===== src/rtl/seg_scan_ctrl.sv =====
// Multiplexed seven-segment refresh controller: blank/show digit scan, 4-bit PWM,
// double-buffered digit store loaded via valid/ready, committed at frame boundaries.
//
// Ports:
//   clk, rst            clock, synchronous active-high reset
//   enable              1 = scan, 0 = dark and idle
//   bright[3:0]         PWM duty (bright/16 of SHOW cycles lit)
//   wr_valid/wr_ready   shadow-store write handshake
//   wr_idx, wr_data     digit index and {dp, seg[6:0]} pattern
//   commit              publish shadow store to active store
//   commit_pending      commit requested, not yet applied
//   seg_out, dp_out     segment / decimal-point drive, active-high
//   digit_en            one-hot digit select
//   frame_tick          1-cycle pulse per frame boundary
module seg_scan_ctrl #(
    parameter int NUM_DIGITS = 4,
    parameter int DWELL      = 12500,
    parameter int BLANK      = 16,
    parameter int CBITS      = 14,
    parameter int IW         = 2
) (
    input  logic                  clk,
    input  logic                  rst,
    input  logic                  enable,
    input  logic [3:0]            bright,
    input  logic                  wr_valid,
    output logic                  wr_ready,
    input  logic [IW-1:0]         wr_idx,
    input  logic [7:0]            wr_data,
    input  logic                  commit,
    output logic                  commit_pending,
    output logic [6:0]            seg_out,
    output logic                  dp_out,
    output logic [NUM_DIGITS-1:0] digit_en,
    output logic                  frame_tick
);

    typedef enum logic [1:0] {
        S_IDLE,
        S_BLANK,
        S_SHOW
    } state_t;

    localparam logic [CBITS-1:0] BLANK_LAST = CBITS'(BLANK - 1);
    localparam logic [CBITS-1:0] DWELL_LAST = CBITS'(DWELL - 1);
    localparam logic [IW-1:0]    IDX_LAST   = IW'(NUM_DIGITS - 1);

    state_t                state_q, state_d;
    logic [IW-1:0]         idx_q, idx_d;
    logic [CBITS-1:0]      phase_q, phase_d;
    logic [3:0]            pwm_q, pwm_d;
    logic                  pending_q, pending_d;
    logic [7:0]            shadow_q [NUM_DIGITS];
    logic [7:0]            shadow_d [NUM_DIGITS];
    logic [7:0]            active_q [NUM_DIGITS];
    logic [7:0]            active_d [NUM_DIGITS];

    logic [6:0]            seg_q, seg_d;
    logic                  dp_q, dp_d;
    logic [NUM_DIGITS-1:0] den_q, den_d;
    logic                  tick_q, tick_d;

    logic                  boundary;
    logic                  wr_fire;
    logic                  apply;

    assign wr_ready       = !pending_q;
    assign commit_pending = pending_q;
    assign seg_out        = seg_q;
    assign dp_out         = dp_q;
    assign digit_en       = den_q;
    assign frame_tick     = tick_q;

    always_ff @(posedge clk) begin
        if (rst) begin
            state_q   <= S_IDLE;
            idx_q     <= '0;
            phase_q   <= '0;
            pwm_q     <= '0;
            pending_q <= 1'b0;
            for (int i = 0; i < NUM_DIGITS; i++) begin
                shadow_q[i] <= '0;
                active_q[i] <= '0;
            end
            seg_q     <= '0;
            dp_q      <= 1'b0;
            den_q     <= '0;
            tick_q    <= 1'b0;
        end else begin
            state_q   <= state_d;
            idx_q     <= idx_d;
            phase_q   <= phase_d;
            pwm_q     <= pwm_d;
            pending_q <= pending_d;
            shadow_q  <= shadow_d;
            active_q  <= active_d;
            seg_q     <= seg_d;
            dp_q      <= dp_d;
            den_q     <= den_d;
            tick_q    <= tick_d;
        end
    end

    // Next-state: scan sequencing. enable=0 always wins and restarts at digit 0.
    always_comb begin
        state_d  = state_q;
        idx_d    = idx_q;
        phase_d  = phase_q;
        pwm_d    = pwm_q;
        boundary = 1'b0;
        unique case (state_q)
            S_IDLE: begin
                if (enable) begin
                    state_d = S_BLANK;
                    idx_d   = '0;
                    phase_d = '0;
                end
            end
            S_BLANK: begin
                if (!enable) begin
                    state_d = S_IDLE;
                    idx_d   = '0;
                    phase_d = '0;
                end else if (phase_q == BLANK_LAST) begin
                    state_d = S_SHOW;
                    phase_d = '0;
                    pwm_d   = '0;
                end else begin
                    phase_d = phase_q + 1'b1;
                end
            end
            S_SHOW: begin
                if (!enable) begin
                    state_d = S_IDLE;
                    idx_d   = '0;
                    phase_d = '0;
                end else begin
                    pwm_d = pwm_q + 1'b1;
                    if (phase_q == DWELL_LAST) begin
                        state_d  = S_BLANK;
                        phase_d  = '0;
                        boundary = (idx_q == IDX_LAST);
                        idx_d    = boundary ? '0 : idx_q + 1'b1;
                    end else begin
                        phase_d = phase_q + 1'b1;
                    end
                end
            end
            default: begin
                state_d = S_IDLE;
                idx_d   = '0;
                phase_d = '0;
            end
        endcase
    end

    // Store update. Writes are blocked while a commit is pending, so the
    // shadow copied into the active store is exactly what was committed.
    always_comb begin
        wr_fire  = wr_valid && wr_ready;
        apply    = pending_q && ((state_q == S_IDLE) || boundary);
        shadow_d = shadow_q;
        active_d = active_q;
        if (wr_fire && (32'(wr_idx) < NUM_DIGITS)) begin
            shadow_d[wr_idx] = wr_data;
        end
        if (apply) begin
            active_d  = shadow_q;
            pending_d = 1'b0;
        end else begin
            pending_d = pending_q || commit;
        end
    end

    // Output drive, registered. Dropping enable blanks the pads immediately.
    always_comb begin
        seg_d  = '0;
        dp_d   = 1'b0;
        den_d  = '0;
        tick_d = boundary;
        if ((state_q == S_SHOW) && enable) begin
            den_d = NUM_DIGITS'(1) << idx_q;
            if (pwm_q < bright) begin
                seg_d = active_q[idx_q][6:0];
                dp_d  = active_q[idx_q][7];
            end
        end
    end

endmodule


===== config.mk =====
export PLATFORM = ihp-sg13g2
export DESIGN_NAME = seg_scan_ctrl
export DESIGN_NICKNAME = d
export VERILOG_FILES = /design/src/rtl/seg_scan_ctrl.sv
export SDC_FILE = /design/constraint.sdc
export NUM_CORES = 1
export LEC_CHECK = 0
export BUFFER_PORTS_ARGS = -buffer_cell sg13g2_buf_2
export CAP_MARGIN = 10
export CORE_MARGIN = 35
export CORE_UTILIZATION = 40
export CTS_CLUSTER_SIZE = 5
export DETAILED_ROUTE_END_ITERATION = 7
export GPL_TIMING_DRIVEN = 0
export SYNTH_ARGS = -nofsm -noshare
export SYNTH_HDL_FRONTEND = slang
export SYNTH_SLANG_ARGS = --single-unit
export TNS_END_PERCENT = 20

===== constraint.sdc =====
create_clock -name clk -period 4.1 [get_ports clk]
set_clock_uncertainty 0.1 [all_clocks]
set_input_delay 0.41 -clock clk [delete_from_list [all_inputs] [get_ports clk]]
set_output_delay 0.41 -clock clk [all_outputs]
set_load 0.05 [all_outputs]

== After elaboration in Yosys (flattened, before gate mapping) ==
Cells that the tools add are included.
Word-level totals
  flip-flop bits (word level): 100
  bits of input ports: 19
  output and inout bits: 15
  logic and storage cells: 87
Operators by class
  add/sub/neg operators: 3
  $lt $le $gt $ge: 4
  eq/ne operators: 12
  shift operators: 1
  mux-type cells: 31
  bitwise gates (word level): 4
  reduce and logical (&&, ||, !) cells: 15
Operators by type and width (number)
  $mux W14: 5
  $pmux W14 S3: 1
  $bwmux W32: 1
  $mux W8: 3
  $mux W2: 10
  $bmux W8 S2: 1
  $demux W8 S2: 1
  $add A14 B1 Y14 const B: 1
  $eq A14 B14 Y1 const B: 1
  $eq A14 B4 Y1 const B: 1
  $mux W4: 3
  $pmux W2 S3: 2
  $ne A2 B2 Y1 const B: 5
  $pmux W4 S2: 1
  $ge A3 B3 Y1 const B: 2
  $ne A3 B3 Y1 const B: 2
  $not A2 Y3: 2
  $reduce_and A3 Y1: 2
  $add A4 B1 Y4 const B: 1
  $eq A2 B2 Y1 const B: 2
  $logic_and A1 B1 Y1: 4
  $lt A4 B4 Y1: 1
  $reduce_and A4 Y1: 1
  $reduce_or A2 Y1: 2
  11 further kinds: 15

== Depth between registers and ports, before layout ==
Gate-level depths: netlist of the first run.
  word-level depth: 7
  depth in mapped cells: 9
  mapped depth without buffers: 5

== Least setup slack after synthesis of the first run ==
No wires, ideal clock.
  path type: reg2reg
  from: register phase_q[4]
  to: register active_q[10] (netlist name)
  library setup time: 118 ps
  data arrival time: 1145 ps
  required time: 3882 ps
  path slack: 2737 ps
  stages on the path, launching flop included: 10
  buffers on the path: 4
  period minus slack after synthesis: 1363 ps
  path through: dfrbpq_1 > buf_8 > and3_1 > buf_4 > and3_2 > nand4_1 > a21o_1 > buf_8 > buf_16 > mux2_1
Between the ends
  word-level cells in the longest chain between the ends: 6
Ends and longest elaborated chain
  from (decl): RTL line 50  | logic [CBITS-1:0] phase_q, phase_d;
  from (signal assigned): RTL line 92  | phase_q <= phase_d;
  $eq A14 B14 Y1: RTL line 139  | if (phase_q == DWELL_LAST) begin
  $mux W1: RTL line 139
  $mux W1: RTL line 133  | if (!enable) begin
  $mux W1: RTL line 111  | unique case (state_q)
  $logic_or A1 B1 Y1: RTL line 161  | apply = pending_q && ((state_q == S_IDLE) || boundary);
  $logic_and A1 B1 Y1: RTL line 161
  to (signal assigned): RTL line 96  | active_q <= active_d;
  to (decl): RTL line 55  | logic [7:0] active_q [NUM_DIGITS];
Every way passes these cells.
A chain may end at the register's enable or synchronous reset.

== Final worst setup path of the first run ==
  from: register phase_q[4]
  to: register active_q[12] (netlist name)
Same word-level chain as after synthesis.

==> out/metrics.yaml, run 1 <==
route:
  finalWirelength_um: 16300
  drc: 0
  drt_first_pass_iters: 4
  vias: 3652
  drt_iter0_markers: 151
  routedWlPerCell_um: 24.1
  viasPerCell: 5.40
  ant_nets: 0
synth:
  syn_area_per_cell_um2: 18.4
  ys.warnings.count: 1
  synth.area.top_cells: "dfrbpq_1 (54%), nor2b_1 (7.8%), mux2_1 (6.0%)"
  synth-seq-cells: 100
  yosysSeqAreaShare: 0.536
  ys.flop_type: "dfrbpq_1"
  synth_most_common_cell: "dfrbpq_1"
  synth_cells: 497
  netlist.area_leader.share: 0.536
  ys_types: 34
  synth.cell_area_um2: 9140
  synth.largest_area_cell: "dfrbpq_1"
  synth_common_cells: "dfrbpq_1 (100), nor2b_1 (79), nand2_1 (67)"
floorplan:
  core_area_um2: 22200
  die_h_um: 221
  ios: 34
  chipWidth_um: 221
  initial_core_util: 0.411
  rows: 39
  die_area_um2: 48900
  n_tap_cell: 0
layout:
  fillCellCount: 1264
  fin_nets: 685
  drive_gt1_frac: 0.0991
  n_antenna_cell: 0
  areaGrowthSynthToFinish_pct: 21.4
cts:
  ctsHtreeMaxLevel: 4
  clock_sinks: 100
  cts_setup_buffers: 0
  insertion_delay_ps: 290
  postCtsResizedCells: 0
  cts_hold_buf: 0
  cts_buffers: 17
  cts_root_buf: "buf_8"
  cts_tree: "done"
  clk_pin_slew_ps: 30
  clk_path_buf_depth: 2
sta:
  fanout_violations: 1
  slew_viol_final: 0
  holdWs_ps: 196
  rsz0062_at_grt: "false"
  slew_headroom: 0.867
  fmax_mhz: 570
  fin_crit_ps: 1760
  setup_violations: 0
  tns_ps: 0
  hold_viol: 0
  finalCritPeriodShare: 0.428
  tightest_slew_ps: 334
critical_path:
  critPathMaxStageDelay_ps: 210
  crit_chain: "buf_8, and3_1, buf_4, and3_2, nand4_1, a21o_1, buf_8, buf_16, buf_1, mux2_1"
  rrSetupSlack_ps: 2340
  worstPathRequired_ps: 4170
  cp-start-kind: "register"
  cp_num_buf_inv: 5
  crit_path_end_kind: "register"
  crit_top_cell: "buf_8"
  timing.rr.end: "active_q[12]"
  worstRegToRegCells: 10
  reg2reg_from: "phase_q[4]"
  cp_top_family: "buffers and inverters"
  crit_path_max_fanout: 8
  cp_slowest_cell: "buf_1"
  arrival_ps: 1830
  path_class: "register to register"
global_routing:
  grt_pass1_vias: 3803
  antenna_found_initial: 0
  grt_max_degree: 17
  grt_overflow: 0
  grt_pass1_wl_um: 25500
  track_usage: 0.0455
pwr:
  power_density_nw_per_um2: 210
  power_mw: 2.33
  leakagePower_nw: 753
  ir_worst_vdd_v: 0.00202
min_path:
  worstHoldPathType: "register to register"
  min_to: "shadow_q[4]"
  holdPathStages: 2
  min_from: "shadow_q[4]"
placement:
  io_buffers: 31
  dp_hpwl_um: 13200
  gp_congestion: 0.488
job:
  drv_cap: 0
status:
  status: "finished with violations"
  violations: "max-fanout violations"
[routing by layer]
layer	share of wire	wire length, um	vias to the layer above	GRT usage
Metal1	-	-	1984	-
Metal2	0.55	8950	1621	0.112
Metal3	0.44	7200	45	0.0737
Metal4	0.010	166	2	0
Metal5	0.00018	3	-	0
[sequential cells by signal, summed over array words and instances, names as in the netlist]
register and count:
idx_q 2, state_q 2, shadow_q 32, active_q 32, frame_tick 1, digit_en 4
dp_out 1, pwm_q 4, phase_q 14, commit_pending 1, seg_out 7
[worst max-delay path by stage]
stage / depth (start not counted) / start / slack, ps / to
after detailed placement: 8 / rst / 2190 / shadow_q[28]
after global routing: 10 / phase_q[4] / 2240 / active_q[12]
after CTS: 10 / phase_q[4] / 2350 / active_q[12]
after floorplan: 9 / phase_q[4] / 2740 / active_q[10]
final: 10 / phase_q[4] / 2340 / active_q[12]
after global placement: 5 / rst / 2490 / phase_q[0]
[layout by cell type, fill, tap and decap left out, drive strengths merged, types with 10 or more instances in the layout]
cell | synthesis | final
nor2b | 79 | 79
buf | 34 | 102
nand2b | 21 | 21
nor3 | 12 | 12
o21ai | 10 | 10
nand2 | 67 | 67
dfrbpq | 100 | 100
a21oi | 44 | 44
inv | 8 | 20
nor2 | 29 | 29
mux2 | 33 | 33
tiehi | 1 | 100
[through the flow]
step / std cells / setup WS [ps] / area, um2 / utilization
4_1_cts: 676 / 2350 / 11100 / 0.500
6_report: 676 / 2340 / 11100 / 0.500
3_3_place_gp: 627 / 2490 / 10100 / 0.456
2_1_floorplan: 596 / 2740 / 9860 / -
5_1_grt: 676 / 2240 / 11100 / 0.500
3_5_place_dp: 647 / 2190 / 10300 / 0.463
[where the power goes]
group	internal, mW	switching [mW]	total (mW)
Sequential	1.34	0.00526	1.34
Combinational	0.0448	0.0586	0.103
Clock	0.592	0.290	0.883
Total	1.97	0.354	2.33
[worst reg2reg max path, stage by stage, from the launching register on]
cell      delay (ps)
dfrbpq_1         190
buf_8             90
and3_1           120
buf_4            110
and3_2           160
nand4_1          110
a21o_1           170
buf_8            100
buf_16            80
buf_1            210
mux2_1           190
[layout make-up]
class	instances	area [um2]	share of cell area
Buffer	34	437	0.0394
Clock buffer	17	749	0.0675
Clock inverter	12	65.3	0.00589
Inverter	8	45.4	0.00409
Multi-Input combinational cell	354	3750	0.338
Sequential cell	100	4900	0.441
Tie cell	100	726	0.0654
Timing Repair Buffer	51	426	0.0384
[logic make-up after synthesis]
kind of cell,count (synthesis),synth area share
AO/OA/AOI/OAI,57,0.0578
buffers and inverters,42,0.0528
multiplexers,41,0.0995
other,1,0.000794
flip-flops,100,0.536
XOR/XNOR,15,0.0238
AND/OR/NAND/NOR,241,0.229
(Power assumes the default switching activity.)
==> run 2, diff against run 1 <==
==> constraint.sdc (replaced) <==
create_clock -name clk -period 1.65 [get_ports clk]
set_clock_uncertainty 0.1 [all_clocks]
set_input_delay 0.165 -clock clk [delete_from_list [all_inputs] [get_ports clk]]
set_output_delay 0.165 -clock clk [all_outputs]
set_load 0.05 [all_outputs]
==> out/metrics.yaml, run 2 (same netlist as run 1, synthesis figures left out) <==
pwr:
  ir_worst_vdd_v: 0.00463
  seq_power_share: 0.575
  leakagePower_nw: 745
  power_density_nw_per_um2: 514
  pwr-share-clk: 0.378
  power_mw: 5.81
  combPwrFrac: 0.048
  p_int_mw: 4.92
  power_switching_uw: 883
  swShare: 0.152
route:
  routedWlPerCell_um: 23.8
  finalWirelength_um: 16400
  drt_first_pass_iters: 4
  ant_nets: 0
  metal3_length_um: 7250
  drc: 0
  vias: 3704
  drt-metal2-wl_um: 8700
  viasPerCell: 5.38
  drt_iter0_markers: 173
  wl_metal4_um: 443
floorplan:
  n_tap_cell: 0
  die_h_um: 221
  rows: 39
  chipWidth_um: 221
  core_area_um2: 22200
  die_area_um2: 48900
  ios: 34
  initial_core_util: 0.411
critical_path:
  cp_num_buf_inv: 5
  crit_path_end_kind: "register"
  cp-start-kind: "register"
  path_class: "register to register"
  cp-endpoint: "active_q[22]"
  rrSetupSlack_ps: 90
  cp_top_family: "buffers and inverters"
  cp_slowest_cell: "dfrbpq_2"
  crit_chain: "buf_8, and3_1, buf_4, and3_2, nand4_1, a21o_1, buf_8, buf_16, buf_4, mux2_1"
  timing.rr.end: "active_q[22]"
  critPathMaxStageDelay_ps: 190
  crit_path_max_fanout: 8
  cp.depth: 10
  arrival_ps: 1630
  worstRegToRegCells: 10
  crit_path_start: "phase_q[4]"
  worstPathRequired_ps: 1720
  reg2reg_from: "phase_q[4]"
sta:
  fmax_mhz: 641
  tightest_slew_ps: 313
  tns_ps: 0
  setup_violations: 0
  finalCritPeriodShare: 0.946
  holdWs_ps: 61.7
  slew_headroom: 0.875
  fanout_violations: 1
  hold_viol: 0
  fin_crit_ps: 1560
  slew_viol_final: 0
  timing.final.ws_setup_ps: 89.3
layout:
  areaGrowthSynthToFinish_pct: 23.7
  n_antenna_cell: 0
  drive_gt1_frac: 0.105
  fin_nets: 697
  final_common_cell: "tiehi"
  reg.largest.list: "active_q x32, shadow_q x32, phase_q x14"
  utilization: 0.509
  final_cell_mix: "tiehi (100), dfrbpq_1 (99), nor2b_1 (79)"
  fin_area_um2: 11300
  fillCellCount: 1250
  stdcell_count: 688
job:
  drv_cap: 0
placement:
  gp_congestion: 0.488
  dp.cells: 647
  pre_cts_slack_ps: -91.4
  post_dp_cell_area_um2: 10300
  io_buffers: 31
  dp_hpwl_um: 13200
global_routing:
  grt_pass1_wl_um: 25600
  antenna_found_initial: 0
  grt_pass1_vias: 3855
  track_usage: 0.0456
  grt_overflow: 0
  grt_max_degree: 17
min_path:
  min_from: "enable"
  holdPathStages: 5
  worstHoldPathType: "input port to register"
cts:
  clk_path_buf_depth: 2
  cts_root_buf: "buf_8"
  insertion_delay_ps: 290
  clk_pin_slew_ps: 30
  ctsHtreeMaxLevel: 4
  cts_buffers: 17
  cts_tree: "done"
  clock_sinks: 100
status:
  status: "finished with violations"
  violations: "max-fanout violations"
-- run 2: changes by cell type in the layout (fill, tap and decap cells not counted), sizes merged --
cell	before	now
buf	102	105
dlygate4sd3	0	9
-- run 2: worst min-delay path by stage --
stage | slack (ps) | end
6_report | 60 | pwm_q[0]
5_1_grt | 60 | pwm_q[0]
2_1_floorplan | 170 | shadow_q[0]
4_1_cts | 50 | pwm_q[0]
3_3_place_gp | 190 | shadow_q[7]
3_5_place_dp | 190 | shadow_q[0]
-- run 2: layout make-up --
class | instances | area, um2 | area share
clock inverter | 12 | 65.3 | 0.00578
tie | 100 | 726 | 0.0642
timing repair buffer | 63 | 633 | 0.0560
sequential | 100 | 4900 | 0.433
buffer | 34 | 437 | 0.0387
clock buffer | 17 | 749 | 0.0663
multi-input combinational | 354 | 3750 | 0.332
inverter | 8 | 45.4 | 0.00401
-- run 2: layer usage --
| metal | part of all wire | global-route usage |
|---|---|---|
| Metal3 | 0.44 | 0.0735 |
| Metal4 | 0.027 | 0 |
| Metal2 | 0.53 | 0.113 |
| Metal5 | 0 | 0 |
-- run 2: repair_timing --
action | CTS | global route
resized for setup | 6 | 2
hold buffers | 9 | 0
pin swaps | 0 | 4
setup endpoints to repair | 24 | 28
endpoints found under the hold margin | 33 | 0
setup buffers | 0 | 3
-- run 2: worst register-to-register path: stages (launching register included) --
cell and delay [ps]:
dfrbpq_2 190, buf_8 80, and3_1 120, buf_4 110, and3_2 160, nand4_1 90
a21o_1 150, buf_8 100, buf_16 80, buf_4 110, mux2_1 150
-- run 2: power by group through the flow --
stage	registers, mW	logic (mW)	clock network (mW)
finish	3.34	0.277	2.19
global route	3.34	0.304	2.32
CTS	3.34	0.272	2.24
detailed placement	3.37	0.254	0
global placement	3.37	0.237	0
floorplan	3.36	0.180	0
